<file path="src/rtl/mem_arb_pkg.sv">
// Shared types and constants for mem_port_arbiter: FSM encoding, master ids,
// wait-counter width and the counter preload helper.
package mem_arb_pkg;

    typedef enum logic [1:0] {
        IDLE  = 2'd0,
        ISSUE = 2'd1,
        WAIT  = 2'd2,
        RESP  = 2'd3
    } state_t;

    localparam logic MID_M0 = 1'b0;
    localparam logic MID_M1 = 1'b1;

    localparam int CNT_W = 3;

    // WAIT counts down to zero, so the preload is one less than the latency.
    function automatic logic [CNT_W-1:0] wait_load(input int lat);
        return (lat > 0) ? CNT_W'(lat - 1) : '0;
    endfunction

endpackage

</file>
<file path="src/rtl/mem_arb_rr_pick.sv">
// Combinational two-way picker. Round-robin by default; with MEM_ARB_FIXED_PRIO_EN
// defined, M0 always wins a tie and last_grant is ignored.
module mem_arb_rr_pick
    import mem_arb_pkg::*;
(
    input  logic [1:0] valid,
    input  logic       last_grant,
    output logic [1:0] grant,
    output logic       grant_id
);

`ifdef MEM_ARB_FIXED_PRIO_EN
    logic unused_last_grant;
    assign unused_last_grant = last_grant;

    always_comb begin
        grant    = 2'b00;
        grant_id = MID_M0;
        if (valid[0]) begin
            grant    = 2'b01;
            grant_id = MID_M0;
        end else if (valid[1]) begin
            grant    = 2'b10;
            grant_id = MID_M1;
        end
    end
`else
    // On a tie M0 wins only if M1 was served last.
    always_comb begin
        grant    = 2'b00;
        grant_id = MID_M0;
        if (valid[0] && (!valid[1] || last_grant == MID_M1)) begin
            grant    = 2'b01;
            grant_id = MID_M0;
        end else if (valid[1]) begin
            grant    = 2'b10;
            grant_id = MID_M1;
        end
    end
`endif

endmodule

</file>
<file path="src/rtl/mem_port_arbiter.sv">
// Shares one memory port between two valid/ready masters, one transaction at a time
// (accept, issue, wait, respond). Define MEM_ARB_FIXED_PRIO_EN for strict M0 priority.
module mem_port_arbiter
    import mem_arb_pkg::*;
#(
    parameter int ADDR_W  = 32,
    parameter int DATA_W  = 32,
    parameter int LATENCY = 1
) (
    input  logic                clk,
    input  logic                rst,

    input  logic                m0_req_valid,
    output logic                m0_req_ready,
    input  logic [ADDR_W-1:0]   m0_addr,
    input  logic [DATA_W-1:0]   m0_wdata,
    input  logic [DATA_W/8-1:0] m0_wstrb,
    output logic                m0_rsp_valid,
    output logic [DATA_W-1:0]   m0_rsp_rdata,

    input  logic                m1_req_valid,
    output logic                m1_req_ready,
    input  logic [ADDR_W-1:0]   m1_addr,
    input  logic [DATA_W-1:0]   m1_wdata,
    input  logic [DATA_W/8-1:0] m1_wstrb,
    output logic                m1_rsp_valid,
    output logic [DATA_W-1:0]   m1_rsp_rdata,

    output logic [ADDR_W-1:0]   mem_addr,
    output logic [DATA_W-1:0]   mem_wdata,
    output logic [DATA_W/8-1:0] mem_wenable,
    input  logic [DATA_W-1:0]   mem_rdata,

    output logic                busy
);

    localparam int WSTRB_W = DATA_W / 8;
    localparam logic [CNT_W-1:0] CNT_LOAD = wait_load(LATENCY);

    state_t               state_reg, state_next;
    logic                 owner_reg;
    logic [ADDR_W-1:0]    addr_reg;
    logic [DATA_W-1:0]    wdata_reg;
    logic [WSTRB_W-1:0]   wstrb_reg;
    logic [CNT_W-1:0]     cnt_reg;
    logic [DATA_W-1:0]    rdata_reg;

    logic [1:0]           pick_valid;
    logic [1:0]           pick_grant;
    logic                 pick_id;
    logic                 pick_last;
    logic                 accept;
    logic                 capture;

    // Requests are only visible to the picker in IDLE, so ready is never raised elsewhere.
    assign pick_valid = (state_reg == IDLE) ? {m1_req_valid, m0_req_valid} : 2'b00;

    mem_arb_rr_pick u_pick (
        .valid      (pick_valid),
        .last_grant (pick_last),
        .grant      (pick_grant),
        .grant_id   (pick_id)
    );

    assign m0_req_ready = pick_grant[0];
    assign m1_req_ready = pick_grant[1];
    assign accept       = |pick_grant;

`ifdef MEM_ARB_FIXED_PRIO_EN
    assign pick_last = MID_M1;
`else
    logic last_grant_reg;

    always_ff @(posedge clk) begin
        if (rst) begin
            last_grant_reg <= MID_M1;
        end else if (accept) begin
            last_grant_reg <= pick_id;
        end
    end

    assign pick_last = last_grant_reg;
`endif

    assign capture = ((state_reg == ISSUE) && (LATENCY == 0)) ||
                     ((state_reg == WAIT) && (cnt_reg == '0));

    always_comb begin
        state_next = state_reg;
        case (state_reg)
            IDLE:    if (accept) state_next = ISSUE;
            ISSUE:   state_next = (LATENCY == 0) ? RESP : WAIT;
            WAIT:    if (cnt_reg == '0) state_next = RESP;
            RESP:    state_next = IDLE;
            default: state_next = IDLE;
        endcase
    end

    always_ff @(posedge clk) begin
        if (rst) begin
            state_reg <= IDLE;
            owner_reg <= MID_M0;
            addr_reg  <= '0;
            wdata_reg <= '0;
            wstrb_reg <= '0;
            cnt_reg   <= '0;
            rdata_reg <= '0;
        end else begin
            state_reg <= state_next;
            if (accept) begin
                owner_reg <= pick_id;
                addr_reg  <= (pick_id == MID_M1) ? m1_addr  : m0_addr;
                wdata_reg <= (pick_id == MID_M1) ? m1_wdata : m0_wdata;
                wstrb_reg <= (pick_id == MID_M1) ? m1_wstrb : m0_wstrb;
            end
            if (state_reg == ISSUE) begin
                cnt_reg <= CNT_LOAD;
            end else if ((state_reg == WAIT) && (cnt_reg != '0)) begin
                cnt_reg <= cnt_reg - CNT_W'(1);
            end
            // Writes report zero read data.
            if (capture) begin
                rdata_reg <= (wstrb_reg == '0) ? mem_rdata : '0;
            end
        end
    end

    assign mem_addr    = addr_reg;
    assign mem_wdata   = wdata_reg;
    assign mem_wenable = (state_reg == ISSUE) ? wstrb_reg : '0;

    assign m0_rsp_valid = (state_reg == RESP) && (owner_reg == MID_M0);
    assign m1_rsp_valid = (state_reg == RESP) && (owner_reg == MID_M1);
    assign m0_rsp_rdata = m0_rsp_valid ? rdata_reg : '0;
    assign m1_rsp_rdata = m1_rsp_valid ? rdata_reg : '0;

    assign busy = (state_reg != IDLE);

endmodule
</file>
<file path="config.mk">
export PLATFORM = asap7
export DESIGN_NAME = mem_port_arbiter
export DESIGN_NICKNAME = d
export VERILOG_FILES = /design/src/rtl/mem_arb_pkg.sv /design/src/rtl/mem_arb_rr_pick.sv /design/src/rtl/mem_port_arbiter.sv
export SDC_FILE = /design/constraint.sdc
export NUM_CORES = 1
export LEC_CHECK = 0
export ABC_CLOCK_PERIOD_IN_PS = 190
export BUFFER_PORTS_ARGS = -buffer_cell BUFx3_ASAP7_75t_R
export CORE_MARGIN = 2
export CORE_UTILIZATION = 45
export CORNER = BC
export CTS_CLUSTER_SIZE = 10
export DETAILED_ROUTE_END_ITERATION = 12
export PLACE_DENSITY_LB_ADDON = 0.08
export RECOVER_POWER = 25
export SLEW_MARGIN = 25
export SYNTH_ARGS = -nofsm -noshare
export SYNTH_HDL_FRONTEND = slang
export SYNTH_SLANG_ARGS = --single-unit
</file>
<file path="constraint.sdc">
# times in ps, capacitances in fF
create_clock -name clk -period 190 [get_ports clk]
set_clock_uncertainty 10 [all_clocks]
set_input_delay 38 -clock clk [delete_from_list [all_inputs] [get_ports clk]]
set_output_delay 38 -clock clk [all_outputs]
set_load 3 [all_outputs]
</file>
## Word-level counts from Yosys, hierarchy flattened

Index checks and enable logic that the tools add are counted.
Widths: inputs -> output; s select.

- Register bits after elaboration: 107
- Bits in latches: 0
- Bits in writable memories: 0
- ROM bits: 0
- Bits of input ports: 172
- Output and inout port bits: 137
- Logic and storage cells: 45
- Memories kept: 0

- Add/sub/neg operators: 1
- Multipliers: 0
- Div/mod/pow operators: 0
- $lt $le $gt $ge: 0
- Equality and inequality tests: 5
- Shift-type cells: 0
- Mux-type cells: 15
- Bitwise gates (word level): 1
- Reduce and logical (&&, ||, !) cells: 15

Operators with widths:

| kind | number |
|---|---|
| $mux 32 | 5 |
| $mux 2 | 5 |
| $mux 4 | 2 |
| $pmux 2 s4 | 1 |
| $logic_and 1x1->1 | 5 |
| $eq 2x2->1 const B | 2 |
| $logic_not 4->1 | 1 |
| $reduce_or 2->1 | 2 |
| $logic_not 3->1 | 1 |
| $reduce_bool 3->1 | 1 |
| $sub 3x1->3 const B | 1 |
| $eq 2x1->1 const B | 1 |
| $logic_not 2->1 | 1 |
| $mux 1 | 2 |
| $ne 2x1->1 const B | 1 |
| $ne 2x2->1 const B | 1 |
| $reduce_and 2->1 | 1 |
| $reduce_bool 2->1 | 1 |
| $logic_not 1->1 | 1 |
| $logic_or 1x1->1 | 1 |
| $not 1->1 | 1 |

## Depth between registers and ports, before layout

Gate-level depths: netlist of run 1.

- Depth in word-level cells: 9
- Gate-level depth with buffers: 9
- Mapped depth without buffers: 6

## Cells and area by module

A second synthesis of run 1 with hierarchy kept.

- Cell total of the unflattened synthesis: 715
- Area, all modules: 87.451 µm²

By module, submodules not included:

| module | instances | cells each | area each (µm²) | seq. area each (µm²) |
|---|---|---|---|---|
| mem_port_arbiter | 1 | 711 | 87.101 | 31.201 |
| mem_arb_rr_pick | 1 | 4 | 0.350 | 0.000 |

## Worst setup path after synthesis of run 1

Ideal clock, no wire load.

- Path type: reg2out
- Start: register state_reg[0]
- End: output m0_rsp_rdata[10]
- Arrival: 149.9 ps
- Required time: 142.0 ps
- Setup slack: -7.9 ps
- Stages on the path, launching flop included: 6
- Path buffers: 3
- Path through: DFFHQNx1 -> BUFx2 -> OR3x1 -> BUFx2 -> BUFx2 -> NOR2x1

- Longest elaborated chain between the ends: 3

RTL lines:

| element | line | RTL |
|---|---|---|
| start, declared | mem_port_arbiter.sv:40 | `state_t state_reg, state_next;` |
| start signal, assigned | mem_port_arbiter.sv:109 | `state_reg <= state_next;` |
| $eq 2x2->1 | mem_port_arbiter.sv:132 | `assign m0_rsp_valid = (state_reg == RESP) && (owner_reg == MID_M0);` |
| $logic_and 1x1->1 | mem_port_arbiter.sv:132 |  |
| $mux 32 | mem_port_arbiter.sv:134 | `assign m0_rsp_rdata = m0_rsp_valid ? rdata_reg : '0;` |
| end, declared | mem_port_arbiter.sv:19 | `output logic [DATA_W-1:0] m0_rsp_rdata,` |

Every way passes these cells.

## Worst setup path in the final report of run 1

- Start: register state_reg[0]
- End: output m1_rsp_rdata[1]

- Longest elaborated chain between the ends: 3

RTL lines:

| element | line | RTL |
|---|---|---|
| $eq 2x2->1 | mem_port_arbiter.sv:133 | `assign m1_rsp_valid = (state_reg == RESP) && (owner_reg == MID_M1);` |
| $logic_and 1x1->1 | mem_port_arbiter.sv:133 |  |
| $mux 32 | mem_port_arbiter.sv:135 | `assign m1_rsp_rdata = m1_rsp_valid ? rdata_reg : '0;` |
| end, declared | mem_port_arbiter.sv:27 | `output logic [DATA_W-1:0] m1_rsp_rdata,` |

Every way passes these cells.

==> impl_metrics.py, run 1 <==
metrics = {
    "synth": {
        "synthSimpleGateAreaFrac_pct": 22.5,
        "syn-instance-count": 735,
        "synth.largest_area_cell": "DFFHQNx1_ASAP7_75t_R",
        "syn_nets": 907,
        "synthArstFlopShare_pct": 0,
        "post_synth_instance_area_um2": 93.3,
        "synth_top_cells_by_area": "DFFHQNx1_ASAP7_75t_R 33%, AOI211x1_ASAP7_75t_R 24%, NOR2x1_ASAP7_75t_R 9.4%",
        "ys_types": 27,
        "yosys_warnings": 1,
        "synth-compound-area-share_pct": 29.9,
        "post_synth_top_cells": "144 x INVx1_ASAP7_75t_R, 126 x AOI211x1_ASAP7_75t_R, 107 x DFFHQNx1_ASAP7_75t_R, 100 x NOR2x1_ASAP7_75t_R, 71 x AND4x1_ASAP7_75t_R",
        "share_of_synthesized_cell_area_in_full_adder_half_adder_and_majority_cells_pct": 0,
        "post_synth_xor_area_fraction_pct": 0,
        "dominant_combinational_cell_family_by_area_after_synthesis": "compound AO/OA/AOI/OAI gates",
        "ys_dominant_reg_cell": "DFFHQNx1_ASAP7_75t_R",
        "synthDominantCellAreaShare_pct": 33.4,
        "postSynthRegisterBits": 107,
        "synth_most_common_cell": "INVx1_ASAP7_75t_R",
        "post_synth.cell_area_avg_um2": 0.127,
        "synth-seq-area-share_pct": 33.4,
    },
    "final_layout": {
        "antenna_cells": 0,
        "fin_nets": 1403,
        "post_route_cells_drive_above_1_share_pct": 52.9,
        "layout-area-overhead-vs-synth_pct": 58.9,
        "layout.cells.non_filler": 1340,
        "core_util_final_pct": 73.8,
    },
    "drt": {
        "routed-wl-m4_um": 388,
        "route.layer.m2.wl_um": 1070,
        "wl_m3_um": 1340,
        "detail_route.iter0.violations": 148,
        "drtPass1Iterations": 4,
        "detail_route.wl_per_cell_um": 2.27,
        "route.vias.total": 8727,
        "viasPerCell": 6.51,
        "antenna_left": 0,
        "totalWireLength_um": 3050,
        "drcViolationCount": 0,
    },
    "min_path": {
        "hold_path_class": "input port to flip-flop",
        "worst_hold_startpoint": "m0_addr[19]",
        "worst_hold_path.endpoint": "mem_addr[19]$_SDFFE_PP0P_",
        "whs_path_depth": 4,
    },
    "floorplan": {
        "pin_count": 309,
        "dieWidth_um": 18.4,
        "die-height_um": 18.4,
        "starting_density_of_the_core_pct": 46.4,
        "floorplan_row_count": 52,
        "core_area_um2": 201,
        "dieArea_um2": 338,
    },
    "sta": {
        "unrepaired_setup_endpoints_after_global_routing": "true",
        "max_slew_margin_pct": 66.3,
        "fin_ws_ps": -56.0,
        "fmaxAchievable_mhz": 4060,
        "worstMarginPinSlew_ps": 108,
        "final-hold-violation-count": 0,
        "final_min_period_over_clock_period_pct": 129,
        "whs_ps": 0.604,
        "number_of_endpoints_failing_setup_at_the_final_stage": 169,
        "final_max_slew_viol_count": 0,
        "finalCriticalPeriod_ps": 246,
    },
    "place": {
        "routabilityCongestion": 0.553,
        "place.detailed.instances": 1117,
        "portBuffers": 308,
        "dp_hpwl_um": 2070,
    },
    "setup_path": {
        "worst-path-stages": 5,
        "worst-path-max-fanout": 8,
        "regToRegStartpoint": "state_reg[0]$_SDFFE_PP0P_",
        "criticalPathCategory": "flip-flop to primary output",
        "regToRegEndpoint": "mem_wdata[9]$_SDFFE_PP0P_",
        "rrSetupSlack_ps": -26,
        "endpoint_kind": "primary output",
        "timing.critical_path.required_ps": 142,
        "critical_path.startpoint_type": "flip-flop",
        "r2r.worst_path.cells": 11,
        "critPathArrivalTime_ps": 198,
        "cp_slowest_cell": "DFFHQNx1_ASAP7_75t_R",
        "critical_path.cell_chain": "BUFx6f > OR3x2 > BUFx6f > NOR2x1 > BUFx3",
        "cp_slowest_stage_delay_ps": 44,
        "critPathTopFamily": "buffers and inverters",
        "critical_path.n_buffers_inverters": 3,
        "critical-path-top-cell-by-count": "BUFx6f_ASAP7_75t_R",
    },
    "grt": {
        "wire_length_of_the_first_global_routing_pass_um": 4370,
        "track_usage_pct": 9.95,
        "grt_pass1_vias": 7938,
        "overflow": 0,
        "maximum_number_of_pins_on_one_net_before_global_route_repair": 68,
    },
    "power_and_ir_drop": {
        "pwr_density_cell_nw_per_um2": 17600,
        "p_leak_nw": 94.7,
        "ir_worst_vdd_mv": 7.64,
    },
    "clocking": {
        "clkSlewWorstSetupHoldPaths_ps": 25,
        "cts-root-buf": "BUFx4_ASAP7_75t_R",
        "cts-htree-levels": 3,
        "cts.sink_count": 107,
        "insertion_delay_ps": 50,
        "cts_buffers": 9,
        "cts_tree": "done",
        "ctsLongestPathBuffers": 2,
    },
    "run_status": {
        "run_status": "finished with violations",
        "violations": "setup timing",
    },
    "flow_run": {
        "drv_cap": 0,
    },
}
tightest hold or removal path: stages:
cell and delay [ps]:
BUFx3_ASAP7_75t_R 10, AND4x1_ASAP7_75t_R 11, AOI211x1_ASAP7_75t_R 8, AOI211x1_ASAP7_75t_R 8
cell type report:
class	instances	area, um^2
fill	1005	52.6
inverter	146	6.59
multi-input combinational	406	50.0
clock buffer	15	2.22
clock inverter	1	0.0729
sequential	107	31.2
tap	104	3.03
timing repair buffer	561	55.1
power by group:
| group | internal [mW] | total (mW) | switching (mW) |
|---|---|---|---|
| Sequential | 0.956 | 0.991 | 0.0355 |
| Clock | 0.301 | 0.598 | 0.298 |
| Combinational | 0.525 | 1.01 | 0.489 |
| Total | 1.78 | 2.60 | 0.822 |
what timing repair did:
| action | 4_1_cts | 5_1_grt |
|---|---|---|
| cloned | 4 | 20 |
| hold buffers | 134 | 9 |
| pin swaps | 3 | 26 |
| hold endpoints to repair | 99 | 9 |
| endpoints found under the setup margin | 74 | 163 |
| resized for setup | 45 | 108 |
| setup buffers | 9 | 32 |
logic make-up (layout without fill, tap and decap cells):
group | after synthesis | in the layout
compound gates | 181 | 181
simple gates | 225 | 225
buf+inv | 222 | 723
flops | 107 | 107
cells in the final DEF, fill, tap and decap left out, types with 2 or more instances in the layout:
master                Yosys  final
BUFx3_ASAP7_75t_R        10    326
BUFx2_ASAP7_75t_R        53    144
INVx1_ASAP7_75t_R       144    140
AOI211x1_ASAP7_75t_R    126    126
DFFHQNx1_ASAP7_75t_R    107    107
NOR2x1_ASAP7_75t_R      100     83
AND4x1_ASAP7_75t_R       71     71
BUFx6f_ASAP7_75t_R        8     57
OA21x2_ASAP7_75t_R       37     37
AND3x1_ASAP7_75t_R       33     33
BUFx12f_ASAP7_75t_R       2     24
NOR2x2_ASAP7_75t_R        0     17
BUFx4_ASAP7_75t_R         0     12
BUFx4f_ASAP7_75t_R        3      8
AND2x2_ASAP7_75t_R        8      7
AO21x1_ASAP7_75t_R        7      7
OAI21x1_ASAP7_75t_R       4      4
AOI21x1_ASAP7_75t_R       4      4
OR3x2_ASAP7_75t_R         0      3
NAND2x1_ASAP7_75t_R       4      3
AND2x4_ASAP7_75t_R        1      2
INVx4_ASAP7_75t_R         1      2
INVx3_ASAP7_75t_R         0      2
INVx2_ASAP7_75t_R         1      2
OR4x1_ASAP7_75t_R         2      2
BUFx24_ASAP7_75t_R        0      2
how the worst max path moves through the flow:
| stage | startpoint | end |
|---|---|---|
| 3_5_place_dp | state_reg[0]$_SDFFE_PP0P_ | m1_rsp_rdata[29] |
| 4_1_cts | state_reg[0]$_SDFFE_PP0P_ | m1_rsp_rdata[29] |
| 2_1_floorplan | state_reg[1]$_SDFFE_PP0P_ | mem_wdata[10]$_SDFFE_PP0P_ |
| 5_1_grt | state_reg[0]$_SDFFE_PP0P_ | m1_rsp_rdata[1] |
| 3_3_place_gp | state_reg[0]$_SDFFE_PP0P_ | m1_rsp_rdata[30] |
| 6_report | state_reg[0]$_SDFFE_PP0P_ | m1_rsp_rdata[1] |
layer usage:
metal / up-vias / global-route usage [%] / part of all wire, %
M1: 3474 / - / -
M2: 4463 / 20.4 / 35
M3: 582 / 17.5 / 44
M4: 206 / 6.22 / 13
M5: 2 / 5.23 / 8.0
M6: 0 / 0 / 0
M7: - / 0 / 0
through the flow:
stage | setup TNS, ps | setup WS (ps) | cell area, um^2 | total power, mW
after global placement | -2.29 | -0.560 | 122 | 1.81
after floorplan | 0 | 0.408 | 93.6 | 1.55
final | -4927 | -56.0 | 148 | 2.60
after detailed placement | -7.02 | -1.01 | 122 | 1.81
after CTS | -4078 | -54.4 | 137 | 2.48
after global routing | -6168 | -63.8 | 148 | 2.68
No activity file was read; power rests on OpenSTA's default activity.
==> inputs of run 2 (changes only) <==
--- a/config.mk
+++ b/config.mk
@@ -5,10 +5,11 @@
 export SDC_FILE = /design/constraint.sdc
 export NUM_CORES = 1
 export LEC_CHECK = 0
+export ABC_AREA = 1
 export ABC_CLOCK_PERIOD_IN_PS = 190
 export BUFFER_PORTS_ARGS = -buffer_cell BUFx3_ASAP7_75t_R
 export CORE_MARGIN = 2
-export CORE_UTILIZATION = 45
+export CORE_UTILIZATION = 47
 export CORNER = BC
 export CTS_CLUSTER_SIZE = 10
 export DETAILED_ROUTE_END_ITERATION = 12
==> impl_metrics.py, run 2 <==
metrics = {
    "run_status": {
        "run_status": "finished with violations",
        "violations": "setup timing",
    },
    "drt": {
        "detail_route.iter0.violations": 101,
        "route.vias.total": 9388,
        "totalWireLength_um": 3120,
        "antenna_left": 0,
        "drcViolationCount": 0,
        "detail_route.wl_per_cell_um": 2.00,
        "viasPerCell": 6.03,
        "drtPass1Iterations": 4,
    },
    "synth": {
        "post_synth_instance_area_um2": 108,
        "synthArstFlopShare_pct": 0,
        "ys_dominant_reg_cell": "DFFHQNx1_ASAP7_75t_R",
        "synth-seq-area-share_pct": 29.0,
        "syn_nets": 1167,
        "syn-instance-count": 995,
        "synth.largest_area_cell": "DFFHQNx1_ASAP7_75t_R",
        "post_synth.cell_area_avg_um2": 0.108,
        "synthDominantCellAreaShare_pct": 29.0,
        "postSynthRegisterBits": 107,
        "synth_most_common_cell": "NAND2x1_ASAP7_75t_R",
        "post_synth_top_cells": "276 x NAND2x1_ASAP7_75t_R, 212 x INVx1_ASAP7_75t_R, 107 x DFFHQNx1_ASAP7_75t_R, 71 x AOI21x1_ASAP7_75t_R, 70 x AND3x1_ASAP7_75t_R",
        "synth_top_cells_by_area": "DFFHQNx1_ASAP7_75t_R 29%, NAND2x1_ASAP7_75t_R 22%, NAND3x1_ASAP7_75t_R 10%",
        "yosys_warnings": 1,
        "ys_types": 23,
    },
    "setup_path": {
        "worst_setup_path_endpoint": "m0_rsp_rdata[18]",
        "critPathArrivalTime_ps": 186,
        "worst-path-max-fanout": 21,
        "regToRegStartpoint": "state_reg[0]$_SDFFE_PP0P_",
        "critical_path.startpoint_type": "flip-flop",
        "timing.critical_path.required_ps": 142,
        "rrSetupSlack_ps": -30,
        "r2r.worst_path.cells": 10,
        "criticalPathCategory": "flip-flop to primary output",
        "setup.worst_path.start": "state_reg[0]$_SDFFE_PP0P_",
        "regToRegEndpoint": "mem_wdata[16]$_SDFFE_PP0P_",
        "endpoint_kind": "primary output",
    },
    "clocking": {
        "cts.sink_count": 107,
        "ctsLongestPathBuffers": 2,
        "cts_tree": "done",
        "clkSlewWorstSetupHoldPaths_ps": 24,
        "insertion_delay_ps": 51,
        "cts-root-buf": "BUFx4_ASAP7_75t_R",
        "cts_buffers": 9,
        "cts-htree-levels": 3,
    },
    "sta": {
        "whs_ps": 2.06,
        "final-hold-violation-count": 0,
        "finalCriticalPeriod_ps": 234,
        "unrepaired_setup_endpoints_after_global_routing": "true",
        "fin_ws_ps": -44.3,
        "final_min_period_over_clock_period_pct": 123,
        "max_slew_margin_pct": 68.0,
        "fmaxAchievable_mhz": 4270,
        "final_max_slew_viol_count": 0,
        "worstMarginPinSlew_ps": 102,
        "number_of_endpoints_failing_setup_at_the_final_stage": 159,
    },
    "place": {
        "placement.cell_area_um2": 140,
        "portBuffers": 308,
        "routabilityCongestion": 0.558,
        "dp_hpwl_um": 2270,
    },
    "floorplan": {
        "dieArea_um2": 366,
        "floorplan_row_count": 55,
        "starting_density_of_the_core_pct": 48.2,
        "pin_count": 309,
        "die-height_um": 19.1,
        "dieWidth_um": 19.1,
        "core_area_um2": 224,
    },
    "power_and_ir_drop": {
        "ir_worst_vdd_mv": 5.83,
        "pwr_density_cell_nw_per_um2": 18200,
        "p_total_mw": 2.91,
        "p_leak_nw": 114,
    },
    "grt": {
        "wire_length_of_the_first_global_routing_pass_um": 4590,
        "grt_pass1_vias": 8726,
        "overflow": 0,
        "maximum_number_of_pins_on_one_net_before_global_route_repair": 44,
        "track_usage_pct": 9.73,
    },
    "final_layout": {
        "antenna_cells": 0,
        "post_route_cells_drive_above_1_share_pct": 43.2,
        "post-route-cell-area_um2": 160,
        "num-fill-cells": 1275,
        "core_util_final_pct": 71.6,
        "layout-area-overhead-vs-synth_pct": 48.6,
        "fin_nets": 1614,
        "layout.cells.most_common_list": "323 x BUFx3_ASAP7_75t_R, 224 x NAND2x1_ASAP7_75t_R, 210 x INVx1_ASAP7_75t_R",
        "layout.cells.most_common": "BUFx3_ASAP7_75t_R",
    },
    "flow_run": {
        "drv_cap": 0,
    },
    "min_path": {
        "hold_path_class": "input port to flip-flop",
        "whs_path_depth": 5,
    },
}
run 2: changes by cell type in the layout (fill, tap and decap cells not counted), moves of 49 or more:
cell                  before  now
AND4x1_ASAP7_75t_R        71    1
NOR2x1_ASAP7_75t_R        83   34
NAND2x1_ASAP7_75t_R        3  224
AOI21x1_ASAP7_75t_R        4   71
NAND3x1_ASAP7_75t_R        0   67
NAND2x2_ASAP7_75t_R        1   55
INVx1_ASAP7_75t_R        140  210
AOI211x1_ASAP7_75t_R     126    1
run 2: worst max-delay path, cell delays in order (launching register included):
cell and delay (ps):
DFFHQNx2_ASAP7_75t_R 52, NOR2x2_ASAP7_75t_R 21, BUFx12f_ASAP7_75t_R 19, AND3x1_ASAP7_75t_R 20, BUFx3_ASAP7_75t_R 15
run 2: cell families (layout without fill, tap and decap cells):
group                  count (synthesis)  count (layout)  synth area share, %
buffers and inverters                285             735                 13.9
AND/OR/NAND/NOR                      460             462                 42.1
AO/OA/AOI/OAI                        143             143                 15.0
flip-flops                           107             107                 29.0
run 2: stage by stage:
step | instances | setup TNS, ps | worst slack (ps)
6_report | 1557 | -4682 | -44.3
5_1_grt | 1557 | -5911 | -53.5
4_1_cts | 1525 | -3970 | -45.0
3_5_place_dp | 1397 | -430 | -10.2
3_3_place_gp | 1397 | -150 | -6.30
2_1_floorplan | 995 | -58.0 | -2.90
run 2: routing by layer:
metal  share of wire, %  track usage, %  wire length, um  vias to the layer above
M1                    -               -                -                     3886
M3                   43            17.3             1340                      549
M4                   14            5.74              422                      181
M7                    0               0                0                        -
M6                    0               0                0                        0
M2                   35            19.9             1080                     4770
M5                  8.8            5.30              273                        2
run 2: cell type report:
class | count | area (um^2) | share of cell area (%)
clock buffers | 11 | 1.47 | 0.920
inverters | 214 | 9.46 | 5.91
well taps | 110 | 3.21 | 2.00
repair buffers | 505 | 48.8 | 30.5
flip-flops and latches | 107 | 31.2 | 19.5
clock inverters | 5 | 0.700 | 0.437
multi-input cells | 605 | 65.2 | 40.7
run 2: power breakdown:
group          total, mW  internal (mW)  switching (mW)
Combinational       1.36          0.619           0.743
Sequential          1.01          0.984          0.0271
Clock              0.541          0.218           0.322
Total               2.91           1.82            1.09
run 2: how the worst min path moves through the flow:
stage | from | to | slack (ps)
after detailed placement | cnt_reg[1]$_SDFFE_PP0P_ | cnt_reg[1]$_SDFFE_PP0P_ | 34
final | m1_wdata[5] | mem_wdata[5]$_SDFFE_PP0P_ | 2
after global routing | m0_addr[23] | mem_addr[23]$_SDFFE_PP0P_ | -0.1
after floorplan | cnt_reg[1]$_SDFFE_PP0P_ | cnt_reg[1]$_SDFFE_PP0P_ | 32
after global placement | cnt_reg[1]$_SDFFE_PP0P_ | cnt_reg[1]$_SDFFE_PP0P_ | 33
after CTS | m1_wdata[23] | mem_wdata[23]$_SDFFE_PP0P_ | 0.05
run 2: timing repair:
item / in CTS / in global routing
hold endpoints to repair: 92 / 1
resized for setup: 29 / 107
cloned: 7 / 17
endpoints found under the setup margin: 142 / 174
setup buffers: 10 / 15
pin swaps: 49 / 22
hold buffers: 95 / 1
